--- src/rtl/host_link_framer_if.sv ---
// Read side of the upstream FIFO-style source and write side of the TX FIFO,
// bundled so the framer and its environment connect through one port.
interface host_link_framer_if;
    logic       in_rden;
    logic       in_rdempty;
    logic [7:0] in_rddata;
    logic       out_wren;
    logic       out_wrfull;
    logic [7:0] out_wrdata;

    // Framer side: pulls bytes upstream, pushes bytes downstream.
    modport master (
        output in_rden,
        input  in_rdempty,
        input  in_rddata,
        output out_wren,
        input  out_wrfull,
        output out_wrdata
    );

    // Environment side: upstream source and TX FIFO.
    modport slave (
        input  in_rden,
        output in_rdempty,
        output in_rddata,
        input  out_wren,
        output out_wrfull,
        input  out_wrdata
    );
endinterface

--- src/rtl/host_link_framer.sv ---
// Host link framer: wraps the arbiter byte stream into 0x7E-delimited frames
// with 0x7D/0x20 byte stuffing and a trailing CRC-8 (poly 0x07, init 0x00).
// Frames close after IDLE_CYC empty fetch cycles or after MAX_LEN payload
// bytes. With EN=0 bytes are forwarded verbatim.
module host_link_framer #(
    parameter int unsigned IDLE_CYC = 16,
    parameter int unsigned MAX_LEN  = 64
) (
    input  logic                       CLK,
    input  logic                       RESETn,
    input  logic                       EN,
    host_link_framer_if.master         bus,
    output logic                       frame_open,
    output logic [7:0]                 crc_o
);

    localparam logic [7:0] FLAG     = 8'h7E;
    localparam logic [7:0] ESC      = 8'h7D;
    localparam logic [7:0] ESC_XOR  = 8'h20;
    localparam logic [7:0] IDLE_LAST = 8'(IDLE_CYC - 1);
    localparam logic [7:0] LEN_MAX  = 8'(MAX_LEN);

    typedef enum logic [3:0] {
        ST_IDLE,
        ST_PASS,
        ST_SOF,
        ST_DATA,
        ST_DATA_ESC,
        ST_FETCH,
        ST_CRC,
        ST_CRC_ESC,
        ST_EOF
    } state_t;

    state_t     state;
    logic       alive;      // low for the first cycle after reset so strobes stay 0 in reset
    logic       rd_pend;    // a read was issued last cycle; in_rddata is valid now
    logic [7:0] hold;
    logic [7:0] crc;
    logic [7:0] len;
    logic [7:0] idle_cnt;

    logic [7:0] cur;
    logic       wr_req;
    logic [7:0] wr_byte;
    logic       wr_go;
    logic       rd_go;

    function automatic logic [7:0] crc8_next(input logic [7:0] c_in, input logic [7:0] d);
        logic [7:0] c;
        c = c_in ^ d;
        for (int unsigned i = 0; i < 8; i++) begin
            c = c[7] ? ((c << 1) ^ 8'h07) : (c << 1);
        end
        return c;
    endfunction

    function automatic logic needs_esc(input logic [7:0] b);
        return (b == FLAG) || (b == ESC);
    endfunction

    // Current payload byte: straight off the bus on its arrival cycle, else from the holding register.
    always_comb begin
        cur = rd_pend ? bus.in_rddata : hold;
    end

    // Per-state write request/byte and read strobe; writes are gated by TX FIFO full.
    always_comb begin
        wr_req  = 1'b0;
        wr_byte = '0;
        case (state)
            ST_PASS:     begin wr_req = 1'b1; wr_byte = cur; end
            ST_SOF:      begin wr_req = 1'b1; wr_byte = FLAG; end
            ST_DATA:     begin wr_req = 1'b1; wr_byte = needs_esc(cur) ? ESC : cur; end
            ST_DATA_ESC: begin wr_req = 1'b1; wr_byte = hold ^ ESC_XOR; end
            ST_CRC:      begin wr_req = 1'b1; wr_byte = needs_esc(crc) ? ESC : crc; end
            ST_CRC_ESC:  begin wr_req = 1'b1; wr_byte = crc ^ ESC_XOR; end
            ST_EOF:      begin wr_req = 1'b1; wr_byte = FLAG; end
            default:     begin wr_req = 1'b0; wr_byte = '0; end
        endcase
        wr_go = wr_req && !bus.out_wrfull;
        rd_go = alive && !rd_pend && !bus.in_rdempty &&
                ((state == ST_IDLE) || ((state == ST_FETCH) && (len != LEN_MAX)));
        bus.out_wren   = wr_go;
        bus.out_wrdata = wr_byte;
        bus.in_rden    = rd_go;
    end

    // Framing state machine with holding register, CRC, length and idle counters.
    always_ff @(posedge CLK or negedge RESETn) begin
        if (!RESETn) begin
            state      <= ST_IDLE;
            alive      <= 1'b0;
            rd_pend    <= 1'b0;
            hold       <= '0;
            crc        <= '0;
            len        <= '0;
            idle_cnt   <= '0;
            frame_open <= 1'b0;
            crc_o      <= '0;
        end else begin
            alive   <= 1'b1;
            rd_pend <= rd_go;
            if (rd_pend) begin
                hold <= bus.in_rddata;
            end
            case (state)
                ST_IDLE: begin
                    if (rd_go) begin
                        state <= EN ? ST_SOF : ST_PASS;
                    end
                end
                ST_PASS: begin
                    if (wr_go) begin
                        state <= ST_IDLE;
                    end
                end
                ST_SOF: begin
                    if (wr_go) begin
                        frame_open <= 1'b1;
                        crc        <= '0;
                        len        <= '0;
                        idle_cnt   <= '0;
                        state      <= ST_DATA;
                    end
                end
                ST_DATA: begin
                    if (wr_go) begin
                        crc   <= crc8_next(crc, cur);
                        len   <= len + 8'd1;
                        state <= needs_esc(cur) ? ST_DATA_ESC : ST_FETCH;
                    end
                end
                ST_DATA_ESC: begin
                    if (wr_go) begin
                        state <= ST_FETCH;
                    end
                end
                ST_FETCH: begin
                    if (len == LEN_MAX) begin
                        idle_cnt <= '0;
                        state    <= ST_CRC;
                    end else if (rd_go) begin
                        idle_cnt <= '0;
                        state    <= ST_DATA;
                    end else if (idle_cnt == IDLE_LAST) begin
                        idle_cnt <= '0;
                        state    <= ST_CRC;
                    end else begin
                        idle_cnt <= idle_cnt + 8'd1;
                    end
                end
                ST_CRC: begin
                    if (wr_go) begin
                        state <= needs_esc(crc) ? ST_CRC_ESC : ST_EOF;
                    end
                end
                ST_CRC_ESC: begin
                    if (wr_go) begin
                        state <= ST_EOF;
                    end
                end
                ST_EOF: begin
                    if (wr_go) begin
                        crc_o      <= crc;
                        frame_open <= 1'b0;
                        state      <= ST_IDLE;
                    end
                end
                default: state <= ST_IDLE;
            endcase
        end
    end

endmodule
--- src/flat_wrapper.sv ---
// flat-port wrapper written by rule: the top's interface ports become plain ports
module host_link_framer_flat 
#(
    parameter int unsigned IDLE_CYC = 16,
    parameter int unsigned MAX_LEN  = 64
)
  (CLK, RESETn, EN, frame_open, crc_o, bus_in_rden, bus_in_rdempty, bus_in_rddata, bus_out_wren, bus_out_wrfull, bus_out_wrdata);
  host_link_framer_if bus_i ();
  input  logic CLK;
  input  logic RESETn;
  input  logic EN;
  output logic frame_open;
  output logic [7:0] crc_o;
  output wire logic [$bits(bus_i.in_rden)-1:0] bus_in_rden;
  input wire logic [$bits(bus_i.in_rdempty)-1:0] bus_in_rdempty;
  input wire logic [$bits(bus_i.in_rddata)-1:0] bus_in_rddata;
  output wire logic [$bits(bus_i.out_wren)-1:0] bus_out_wren;
  input wire logic [$bits(bus_i.out_wrfull)-1:0] bus_out_wrfull;
  output wire logic [$bits(bus_i.out_wrdata)-1:0] bus_out_wrdata;
  assign bus_in_rden = bus_i.in_rden;
  assign bus_i.in_rdempty = bus_in_rdempty;
  assign bus_i.in_rddata = bus_in_rddata;
  assign bus_out_wren = bus_i.out_wren;
  assign bus_i.out_wrfull = bus_out_wrfull;
  assign bus_out_wrdata = bus_i.out_wrdata;
  host_link_framer #(.IDLE_CYC(IDLE_CYC), .MAX_LEN(MAX_LEN)) u_core (.CLK(CLK), .RESETn(RESETn), .EN(EN), .bus(bus_i), .frame_open(frame_open), .crc_o(crc_o));
endmodule
--- config.mk ---
export PLATFORM = asap7
export DESIGN_NAME = host_link_framer_flat
export DESIGN_NICKNAME = d
export VERILOG_FILES = /design/src/rtl/host_link_framer_if.sv /design/src/rtl/host_link_framer.sv /design/src/flat_wrapper.sv
export SDC_FILE = /design/constraint.sdc
export NUM_CORES = 1
export LEC_CHECK = 0
export BUFFER_PORTS_ARGS = -buffer_cell BUFx2_ASAP7_75t_R
export CORE_MARGIN = 0.5
export CORE_UTILIZATION = 45
export CORNER = TC
export CTS_BUF_LIST = BUFx2_ASAP7_75t_R BUFx4_ASAP7_75t_R BUFx8_ASAP7_75t_R
export CTS_CLUSTER_DIAMETER = 10
export DETAILED_ROUTE_END_ITERATION = 16
export PLACE_DENSITY = 0.73
export SLEW_MARGIN = 20
export SYNTH_ARGS = -nofsm -noshare
export SYNTH_HDL_FRONTEND = slang
export SYNTH_SLANG_ARGS = --single-unit
--- constraint.sdc ---
# times in ps, capacitances in fF
create_clock -name CLK -period 970 [get_ports CLK]
set_clock_uncertainty 15 [all_clocks]
set_input_delay 0 -clock CLK [delete_from_list [all_inputs] [get_ports CLK]]
set_output_delay 0 -clock CLK [all_outputs]
set_load 1 [all_outputs]
Word-level counts from Yosys, hierarchy flattened
Index checks and enable logic that the tools add are counted.
Word-level totals
  flip-flop bits (word level): 47
  logic and storage cells: 108
  output and inout bits: 19
Operators by class
  $add $sub $neg: 2
  bitwise gates (word level): 11
  reductions and logical operators: 23
  eq/ne operators: 24
  multiplexer cells: 39
Operator list (count)
  8-bit two-way mux: 9
  8-bit case mux with 2 select lines: 3
  8-bit case mux with 6 select lines: 1
  4-bit two-way mux: 11
  8-bit by 7-bit equality test with 1-bit output, second input constant: 5
  4-bit case mux with 8 select lines: 1
  3-bit two-way mux: 8
  3-bit inverter: 8
  8-bit by 1-bit adder with 8-bit output, second input constant: 2
  4-bit by 3-bit equality test with 1-bit output, second input constant: 4
  2-bit inequality test, second input constant: 6
  4-bit by 2-bit equality test with 1-bit output, second input constant: 2
  8-bit by 4-bit equality test with 1-bit output, second input constant: 1
  8-bit by 7-bit inequality test with 1-bit output, second input constant: 1
  8-bit AND reduction: 1
  8-bit XOR: 1
  7-bit OR reduction: 1
  3-bit AND reduction: 2
  2-bit nonzero test: 3
  1-bit logical AND: 5
  4-bit by 1-bit equality test with 1-bit output, second input constant: 1
  4-bit equality test, second input constant: 1
  4-bit logical NOT: 1
  1-bit two-way mux: 4
  other kinds (9): 17

Depth between registers and ports, before layout
Gate-level depths: netlist of the first run.
  word-level depth: 20
  gate-level depth with buffers: 9
  depth with buffers taken out: 7

Worst setup path after synthesis of the first run
Ideal clock, no wire load.
  path type: reg-to-reg
  start point: register u_core.idle_cnt[1]
  end point: register u_core.state[0]
  library setup time: 8.5 ps
  cell stages (with the launch flop): 8
  path buffers: 0
  arrival: 328.8 ps
  clock period less this slack: 352.3 ps
  slack: 617.7 ps
  required time: 946.5 ps
  path through: DFFASRHQNx1 OR3x1 OR2x6 OR5x1 AO32x1 OR2x2 OR5x1 OA21x2
On the way
  longest elaborated chain between the ends: 3
Ends and longest elaborated chain
  from (decl): line host_link_framer.sv:41  | logic [7:0] idle_cnt;
  from (signal assigned): line host_link_framer.sv:150  | idle_cnt <= idle_cnt + 8'd1;
  8-bit by 4-bit equality test with 1-bit output: line host_link_framer.sv:146  | end else if (idle_cnt == IDLE_LAST) begin
  4-bit by 3-bit inequality test with 1-bit output (no source line)
  8-bit AND reduction (no source line)
  to (signal assigned): line host_link_framer.sv:110  | state <= EN ? ST_SOF : ST_PASS;
  to (signal assigned): line host_link_framer.sv:131  | state <= needs_esc(cur) ? ST_DATA_ESC : ST_FETCH;
  to (signal assigned): line host_link_framer.sv:155  | state <= needs_esc(crc) ? ST_CRC_ESC : ST_EOF;
  to (decl): line host_link_framer.sv:35  | state_t state;
No other way between the ends.
A chain may end at the register's enable or synchronous reset.

Worst setup path in the final report of the first run
  start point: register u_core.rd_pend
  end point: output bus_out_wrdata[1]
On the way
  longest elaborated chain between the ends: 5
  elaborated cells between the ends (all ways): 6
Ends and longest elaborated chain
  from (decl): line host_link_framer.sv:37  | logic rd_pend;
  from (signal assigned): line host_link_framer.sv:103  | rd_pend <= rd_go;
  8-bit two-way mux (*)
  8-bit by 7-bit equality test with 1-bit output: line host_link_framer.sv:59  | return (b == FLAG) || (b == ESC);
  1-bit logical OR: line host_link_framer.sv:59
  8-bit two-way mux: line host_link_framer.sv:74  | ST_DATA: begin wr_req = 1'b1; wr_byte = needs_esc(cur) ? ESC : cur; end
  8-bit case mux with 6 select lines (*): line host_link_framer.sv:71  | case (state)
  to (decl): line flat_wrapper.sv:19  | output wire logic [$bits(bus_i.out_wrdata)-1:0] bus_out_wrdata;
Every way passes the cells marked *; elsewhere a longest branch is shown, timed or not.

==> results of run 1 <==
## cells in the final DEF, fill, tap and decap left out, types with 3 or more instances in the layout
cell type / count
AND2x2: 10
AND3x1: 16
OR5x1: 3
NAND2x1: 33
DFFASRHQNx1: 47
AO221x1: 6
OR4x1: 5
BUFx2: 71
AND4x1: 5
OAI22x1: 4
NOR3x1: 3
OAI21x1: 16
XNOR2x2: 10
NOR2x1: 18
AO22x1: 3
XOR2x2: 3
OA21x2: 31
OR3x1: 22
AO32x1: 11
AO21x1: 21
OR2x2: 11
OA211x2: 5
TIEHIx1: 48
INVx1: 44
AOI21x1: 6
NAND3x1: 3
## logic make-up (layout without fill, tap and decap cells)
logic type / Yosys count / count (layout) / synth area share (%)
AO/OA/AOI/OAI: 111 / 111 / 26.4
flip-flops: 47 / 47 / 37.2
XOR/XNOR: 13 / 13 / 4.35
AND/OR/NAND/NOR: 131 / 131 / 25.6
buffers and inverters: 59 / 117 / 6.36
other: 1 / 48 / 0.0913
## through the flow
stage | util, % | power, mW | cell area [um2]
after floorplan | - | 0.332 | 50.0
after global placement | 50.6 | 0.367 | 53.3
after detailed placement | 50.6 | 0.370 | 53.3
after CTS | 53.5 | 0.400 | 56.3
after global routing | 53.5 | 0.416 | 56.4
final | 53.5 | 0.401 | 56.4
## final timing paths
| kind | depth (start not counted) | from | to | slack (ps) |
|---|---|---|---|---|
| worst max-delay path | 7 | u_core.rd_pend$_DFF_PN0_ | bus_out_wrdata[1] | 507 |
| worst min-delay path | 4 | RESETn | u_core.crc_o[2]$_DFFE_PN0P_ | 3 |
| worst max register to register | 7 | u_core.rd_pend$_DFF_PN0_ | u_core.crc[6]$_DFFE_PN0P_ | 535 |
| worst min register to register | 1 | u_core.idle_cnt[7]$_DFFE_PN0P_ | u_core.idle_cnt[7]$_DFFE_PN0P_ | 39 |
| max in group asynchronous | 4 | RESETn | u_core.idle_cnt[3]$_DFFE_PN0P_ | 882 |
| min in group CLK | 5 | bus_in_rddata[6] | u_core.hold[6]$_DFF_PN0_ | 3 |
## state kept, by name, summed over array words and instances, names as in the netlist
| register | count |
|---|---|
| u_core.alive | 1 |
| u_core.crc | 8 |
| u_core.crc_o | 8 |
| u_core.frame_open | 1 |
| u_core.hold | 8 |
| u_core.idle_cnt | 8 |
| u_core.len | 8 |
| u_core.rd_pend | 1 |
| u_core.state | 4 |
## layer usage
| metal | routed length, um | share of wire [%] | vias up | global-route usage [%] |
|---|---|---|---|---|
| M1 | - | - | 1430 | - |
| M2 | 365 | 35 | 2155 | 23.8 |
| M3 | 528 | 51 | 316 | 21.4 |
| M4 | 119 | 12 | 24 | 2.06 |
| M5 | 18 | 1.7 | 0 | 1.76 |
| M6 | 0 | 0 | 0 | 0 |
| M7 | 0 | 0 | - | 0 |
## power by group through the flow
stage          logic [mW]  clock network [mW]  registers [mW]
6_report            0.258              0.0266           0.116
5_1_grt             0.269              0.0285           0.118
4_1_cts             0.257              0.0270           0.116
3_5_place_dp        0.252                   0           0.118
3_3_place_gp        0.250                   0           0.118
2_1_floorplan       0.228                   0           0.104
## worst reg2reg max path, stage delays in order (launching register included)
cell and delay, ps:
DFFASRHQNx1 136, INVx1 73, NAND2x1 44, AO21x1 31, AND3x1 41, NOR3x1 26
OR3x1 35, AOI22x1 16
## cell type report
class | count | share of cell area [%]
Sequential cell | 47 | 31.6
Tie cell | 48 | 3.72
Multi-Input combinational cell | 255 | 47.9
Clock inverter | 2 | 0.259
Tap cell | 76 | 3.93
Timing Repair Buffer | 65 | 8.41
Inverter | 44 | 3.41
Clock buffer | 6 | 0.776
## what timing repair did
action	4_1_cts	5_1_grt
hold buffers	33	1
resized for setup	0	0
setup buffers	0	0
endpoints found under the hold margin	68	1
==> flow_summary_export.csv, run 1 <==
group,metric,value,unit
synth,ys_seq_area_share,37.2,%
die,core,105,um2
power,p_sw,177,uW
critical_path,crit_chain,"INVx1 -> OA211x2 -> AO21x1 -> NAND3x1 -> OA21x2 -> AO21x1 -> BUFx2",
flow_run,max_cap_viol_count,0,
synth,yosysTopAreaCellShare,37.2,%
synth,synth.most_common_cell,"DFFASRHQNx1",
route,route.antenna.remaining_nets,0,
synth,synth.distinct_cells,35,
route,drt_iter0_drc,108,
global_route,grt_pass1_wl,1.63,mm
layout,drive_gt1_share,31.7,%
synth,synth_common_cells,"DFFASRHQNx1 (47), INVx1 (44), NAND2x1 (33), OA21x2 (31), OR3x1 (22)",
timing,finalMaxSlewViolations,0,
power,sw_frac_of_total,44.1,%
layout,fillerInstances,544,
synth,async_reset_ff_share,100,%
timing,hold_viol,0,
synth,yosys_register_bits,47,
timing,rsz0062_at_grt,"false",
global_route,grt_pass1_vias,3416,
die,die_x,11.3,um
timing,max_freq,2160,MHz
placement,place_congestion,0.598,
clock_tree,numCtsBuffers,5,
route,wl,1.03,mm
placement,dpl.cell_count,501,
critical_path,crit_family,"flip-flops",
layout,multi_input_area,27.0,um2
synth,ys_warn_count,1,
critical_path,path_common_cell,"AO21x1",
critical_path,path_class,"register to primary output",
placement,dp_slack,541,ps
power,clkPwrFrac,6.6,%
synth,syn_inst,362,
layout,areaGrowthSynthToFinish,17.7,%
critical_path,cp.required,955,ps
status,status,"complete, no violations",
route,wl_per_cell,1.90,um
synth,yosys.area.top_type,"DFFASRHQNx1",
clock_tree,cts-root-buf,"BUFx2",
route,drc_errors,0,
die,num_io_pins,32,
clock_tree,clockBufferDepth,2,
route,viasPerCell,7.23,
power,ir_drop,0.00275,V
power,pwr-share-comb,64.4,%
global_route,grt_util_all_layers,10.1,%
timing,fin_crit,463,ps
synth,avgSynthCellArea,0.132,um2
global_route,overflow,0,
critical_path,max_stage_delay,136,ps
timing,fin_setup_tns,0,ps
synth,synthesis.area,47.9,um2
die,dieArea,128,um2
global_route,grt_max_degree,48,
power,pwr_density_cell,7120,nW/um2
die,row_count,38,
clock_tree,clock_sinks,47,
timing,tightest_slew,222,ps
synth,yosys-top-cells-area,"DFFASRHQNx1 (37%), OA21x2 (6.6%), NAND2x1 (6.0%)",
layout,num-nets-final,479,
critical_path,critPathMaxFanout,20,
clock_tree,cts-htree-levels,2,
critical_path,path_buf_inv,2,
critical_path,crit_arrival,448,ps
timing,finalSetupViolCount,0,
die,initial_core_util,45.5,%
timing,hold_ws,3.33,ps
die,die_y,11.3,um
route,vias,3925,
placement,dpl.hpwl,738,um
timing,period_share,47.8,%
clock_tree,clk_pin_slew,47,ps
synth,synth_flop_cell,"DFFASRHQNx1",
power,p_leak,37.5,nW
timing,relSlewSlack,30.6,%
critical_path,start_kind,"register",
timing,setup_ws,507,ps
layout,seqCellArea,17.8,um2
power,seq_power_share,29.0,%
layout,final_cells,543,
power,p_int,225,uW
clock_tree,clock_latency,59,ps
placement,io_buffers,31,
route,dr.pass1.iters,3,
clock_tree,cts_tree,"built",
critical_path,crit_path_top_delay_cell,"DFFASRHQNx1",
critical_path,critPathCaptureType,"primary output",
layout,antennaDiodeCount,0,
min_path,hold_path.class,"input port to asynchronous set/reset pin",
(Power assumes the default switching activity.)
==> run 2, diff against run 1 <==
Settings changed: PLACE_DENSITY 0.73 to 0.75.
Clock period 970 ps to 400 ps, I/O delays scaled along.
==> run 2 against run 1 <==
Net effect: total power is 140% higher; utilization grew 0.37 points; worst hold slack got worse by 2.5 ps; critical endpoint is now u_core.state[0]$_DFFE_PN0P_; largest cell class unchanged; highest routed layer unchanged.
==> flow_summary_export.csv, run 2 (synthesis gave the netlist of run 1 again) <==
group,metric,value,unit
timing,rsz0062_at_grt,"false",
critical_path,reg2reg_depth,7,
global_route,grt_pass1_wl,1.58,mm
min_path,hold_path_end,"u_core.hold[7]$_DFF_PN0_",
die,die_x,11.3,um
route,wl_m3,537,um
clock_tree,cts-htree-levels,2,
min_path,whs_path_depth,5,
power,p_leak,38.2,nW
clock_tree,clock_latency,57,ps
power,clkPwrFrac,6.7,%
layout,fillerInstances,555,
power,p_sw,424,uW
power,ir_drop,0.00607,V
layout,areaGrowthSynthToFinish,18.5,%
timing,finalSetupViolCount,0,
global_route,grt_max_degree,48,
critical_path,r2r_start,"u_core.idle_cnt[1]$_DFFE_PN0P_",
placement,place_congestion,0.581,
power,seq_power_share,26.4,%
route,wl,992,um
layout,antennaDiodeCount,0,
critical_path,critPathMaxFanout,6,
clock_tree,cts-root-buf,"BUFx2",
route,top_layer_used,"M5",
route,m4_length,82,um
clock_tree,numCtsBuffers,5,
critical_path,regToRegSetupSlack,32,ps
critical_path,path_class,"register to register",
power,p_int,555,uW
clock_tree,clock_sinks,47,
timing,tightest_slew,210,ps
route,dr.pass1.iters,4,
min_path,holdCritStartpoint,"bus_in_rddata[7]",
layout,num-nets-final,483,
global_route,grt_util_all_layers,9.74,%
power,sw_frac_of_total,43.3,%
timing,finalMaxSlewViolations,0,
timing,hold_viol,0,
route,wl_per_cell,1.82,um
placement,io_buffers,31,
die,num_io_pins,32,
timing,fin_crit,368,ps
timing,period_share,92.1,%
layout,drive_gt1_share,32.1,%
critical_path,cp.required,441,ps
timing,fin_setup_tns,0,ps
layout,multi_input_area,27.0,um2
die,core,105,um2
route,route.antenna.remaining_nets,0,
global_route,grt_pass1_vias,3386,
placement,dpl.hpwl,741,um
die,die_y,11.3,um
timing,relSlewSlack,34.3,%
critical_path,start_kind,"register",
global_route,overflow,0,
die,row_count,38,
critical_path,timing.rr.end,"u_core.state[0]$_DFFE_PN0P_",
timing,hold_ws,0.861,ps
layout,final_cell_mix,"BUFx2 (68), TIEHIx1 (48), DFFASRHQNx1 (47)",
layout,seqCellArea,17.8,um2
route,wl_m2,361,um
power,pwr_density_cell,17300,nW/um2
timing,max_freq,2710,MHz
route,vias,3770,
status,status,"complete, no violations",
route,drt_iter0_drc,117,
route,drc_errors,0,
flow_run,max_cap_viol_count,0,
clock_tree,clk_pin_slew,44,ps
power,pwr-share-comb,66.8,%
critical_path,crit_arrival,410,ps
layout,final_common_cell,"BUFx2",
route,viasPerCell,6.90,
die,dieArea,128,um2
die,initial_core_util,45.5,%
clock_tree,clockBufferDepth,2,
min_path,hold_path.class,"input port to register",
critical_path,critPathCaptureType,"register",
clock_tree,cts_tree,"built",
-- run 2: cell count changes in the layout (fill, tap and decap cells not counted) --
cell   delta
BUFx3     +6
BUFx2     -3
INVx3     -2
BUFx8     +1
INVx2     +1
-- run 2: area by class of cell --
cell class / count / area share [%]
inverters: 44 / 3.39
well taps: 76 / 3.90
clock inverters: 1 / 0.103
flip-flops and latches: 47 / 31.4
repair buffers: 69 / 9.02
clock buffers: 6 / 0.950
tie cells: 48 / 3.70
multi-input cells: 255 / 47.5
-- run 2: per-stage QoR --
stage	std cells	util (%)	setup slack (ps)	cell area, um2	total power [mW]
global route	546	53.9	19.0	56.8	1.02
detailed placement	507	51.1	35.6	53.8	0.905
floorplan	409	-	47.7	50.0	0.805
global placement	507	51.1	41.9	53.8	0.895
CTS	546	53.9	30.0	56.8	0.978
finish	546	53.9	31.6	56.8	0.980
-- run 2: power by group through the flow --
| stage | Sequential [mW] | Combinational [mW] | Clock, mW |
|---|---|---|---|
| 3_3_place_gp | 0.263 | 0.632 | 0 |
| 5_1_grt | 0.264 | 0.682 | 0.0702 |
| 4_1_cts | 0.260 | 0.652 | 0.0662 |
| 3_5_place_dp | 0.264 | 0.640 | 0 |
| 2_1_floorplan | 0.253 | 0.553 | 0 |
| 6_report | 0.259 | 0.655 | 0.0659 |
-- run 2: what timing repair did --
| item | in CTS | in global routing |
|---|---|---|
| endpoints found under the hold margin | 69 | 0 |
| resized for setup | 0 | 0 |
| hold buffers | 32 | 0 |
| setup buffers | 0 | 0 |
-- run 2: worst max-delay path: stages (launching register included) --
cell and delay, ps:
DFFASRHQNx1 81, OR3x1 45, OR2x6 33, OR5x1 61, AO32x1 42, OR2x2 31, OR5x1 39, OA21x2 20
-- run 2: worst max-delay path by stage --
stage                                        start                          end  cells past startpoint
floorplan           u_core.idle_cnt[1]$_DFFE_PN0P_  u_core.state[0]$_DFFE_PN0P_                      7
global placement    u_core.idle_cnt[1]$_DFFE_PN0P_  u_core.state[0]$_DFFE_PN0P_                      7
global route           u_core.state[1]$_DFFE_PN0P_            bus_out_wrdata[1]                      6
CTS                 u_core.idle_cnt[1]$_DFFE_PN0P_  u_core.state[0]$_DFFE_PN0P_                      7
detailed placement  u_core.idle_cnt[1]$_DFFE_PN0P_  u_core.state[0]$_DFFE_PN0P_                      7
finish              u_core.idle_cnt[1]$_DFFE_PN0P_  u_core.state[0]$_DFFE_PN0P_                      7
-- run 2: routing by layer --
metal	track usage, %	vias up
M1	-	1437
M2	22.5	2087
M3	21.9	224
M4	1.42	22
M5	1.26	0
M6	0	0
M7	0	-
==> run 3, diff against run 2 <==
Settings changed: CTS_BUF_LIST BUFx2_ASAP7_75t_R BUFx4_ASAP7_75t_R BUFx8_ASAP7_75t_R to unset, MAX_ROUTING_LAYER set to M5.
==> run 3 against run 2 <==
Net effect: flip-flop and latch count stayed put; clock power is 8.2% lower; via count is 0.85% higher; combinational power hardly changed; total power is 0.13% lower; largest cell class unchanged.
==> flow_summary_export.csv, run 3 (synthesis gave the netlist of run 1 again) <==
group,metric,value,unit
global_route,grt_util_all_layers,13.1,%
layout,antennaDiodeCount,0,
min_path,hold_path.class,"input port to register",
clock_tree,cts-root-buf,"BUFx2",
placement,dpl.cell_count,507,
clock_tree,numCtsBuffers,5,
critical_path,cp.required,444,ps
status,status,"complete, no violations",
timing,fin_crit,372,ps
route,drt_iter0_drc,106,
die,die_x,11.3,um
timing,max_freq,2690,MHz
timing,relSlewSlack,34.5,%
layout,drive_gt1_share,32.6,%
layout,num-nets-final,486,
layout,areaGrowthSynthToFinish,18.8,%
power,p_leak,38.3,nW
route,drc_errors,0,
clock_tree,clock_latency,58,ps
layout,final_cell_mix,"BUFx2 (71), TIEHIx1 (48), DFFASRHQNx1 (47)",
timing,hold_ws,3.75,ps
clock_tree,clk_pin_slew,44,ps
critical_path,start_kind,"register",
route,wl,1.01,mm
clock_tree,clockBufferDepth,2,
timing,fin_setup_tns,0,ps
die,initial_core_util,45.5,%
power,ir_drop,0.00591,V
die,num_io_pins,32,
clock_tree,clock_sinks,47,
clock_tree,cts-htree-levels,2,
die,die_y,11.3,um
critical_path,critPathCaptureType,"register",
global_route,grt_pass1_wl,1.62,mm
timing,hold_viol,0,
timing,rsz0062_at_grt,"false",
route,wl_per_cell,1.84,um
die,dieArea,128,um2
layout,final_area,56.9,um2
timing,period_share,92.9,%
route,dr.pass1.iters,4,
timing,finalSetupViolCount,0,
route,vias,3802,
layout,final_common_cell,"BUFx2",
placement,place_congestion,0.629,
global_route,m4_usage,1.51,%
timing,setup_ws,28.2,ps
critical_path,path_class,"register to register",
clock_tree,post-cts-setup-buffers,0,
global_route,m3_usage,22.6,%
route,viasPerCell,6.93,
placement,place_area,53.8,um2
global_route,gr-usage-m2,22.7,%
power,pwr_density_cell,17200,nW/um2
timing,finalMaxSlewViolations,0,
route,route.antenna.remaining_nets,0,
global_route,grt_max_degree,48,
global_route,grt_pass1_vias,3496,
placement,dpl.hpwl,740,um
layout,final_cells,549,
layout,final_core_util,54.1,%
placement,dp_slack,34.6,ps
timing,tightest_slew,210,ps
critical_path,crit_arrival,416,ps
global_route,top_usage_layer,"M2",
die,row_count,38,
clock_tree,cts_tree,"built",
global_route,overflow,0,
placement,io_buffers,31,
critical_path,critPathMaxFanout,6,
power,p_total,979,uW
die,core,105,um2
flow_run,max_cap_viol_count,0,
-- run 3: timing repair --
| action | in CTS | in global routing |
|---|---|---|
| hold buffers | 34 | 1 |
| endpoints found under the hold margin | 69 | 1 |
| resized for setup | 0 | 0 |
-- run 3: cell type report --
class | instances | area [um2]
Fill cell | 571 | 48.4
Clock inverter | 2 | 0.160
Inverter | 44 | 1.92
Tie cell | 48 | 2.10
Clock buffer | 5 | 0.365
Multi-Input combinational cell | 255 | 27.0
Tap cell | 76 | 2.22
Sequential cell | 47 | 17.8
Timing Repair Buffer | 72 | 5.34
-- run 3: worst paths after layout --
path                                                     start                        endpoint  slack, ps  cells after the start
max in group asynchronous                               RESETn       u_core.len[2]$_DFFE_PN0P_        311                      4
worst min register to register  u_core.idle_cnt[7]$_DFFE_PN0P_  u_core.idle_cnt[7]$_DFFE_PN0P_         38                      1
worst max register to register  u_core.idle_cnt[1]$_DFFE_PN0P_     u_core.state[0]$_DFFE_PN0P_         28                      7
worst max-delay path            u_core.idle_cnt[1]$_DFFE_PN0P_     u_core.state[0]$_DFFE_PN0P_         28                      7
worst min-delay path                                        EN     u_core.state[1]$_DFFE_PN0P_          4                      5
min in group asynchronous                               RESETn     u_core.crc_o[4]$_DFFE_PN0P_          7                      4
-- run 3: power by group --
part | switching, mW | internal, mW
logic | 0.326 | 0.332
registers | 0.0572 | 0.203
clock network | 0.0453 | 0.0152
total | 0.428 | 0.550
-- run 3: layer usage --
layer / vias up / wire length, um / part of all wire [%]
M7: - / 0 / 0
M6: 0 / 0 / 0
M5: 0 / 14 / 1.4
M4: 26 / 84 / 8.3
M3: 227 / 554 / 55
M2: 2106 / 358 / 35
M1: 1443 / - / -
-- run 3: critical path, cell delays in order (launching register included) --
cell,delay (ps)
DFFASRHQNx1,82
OR3x1,45
OR2x6,33
OR5x1,62
AO32x1,43
OR2x2,31
OR5x1,40
OA21x2,20
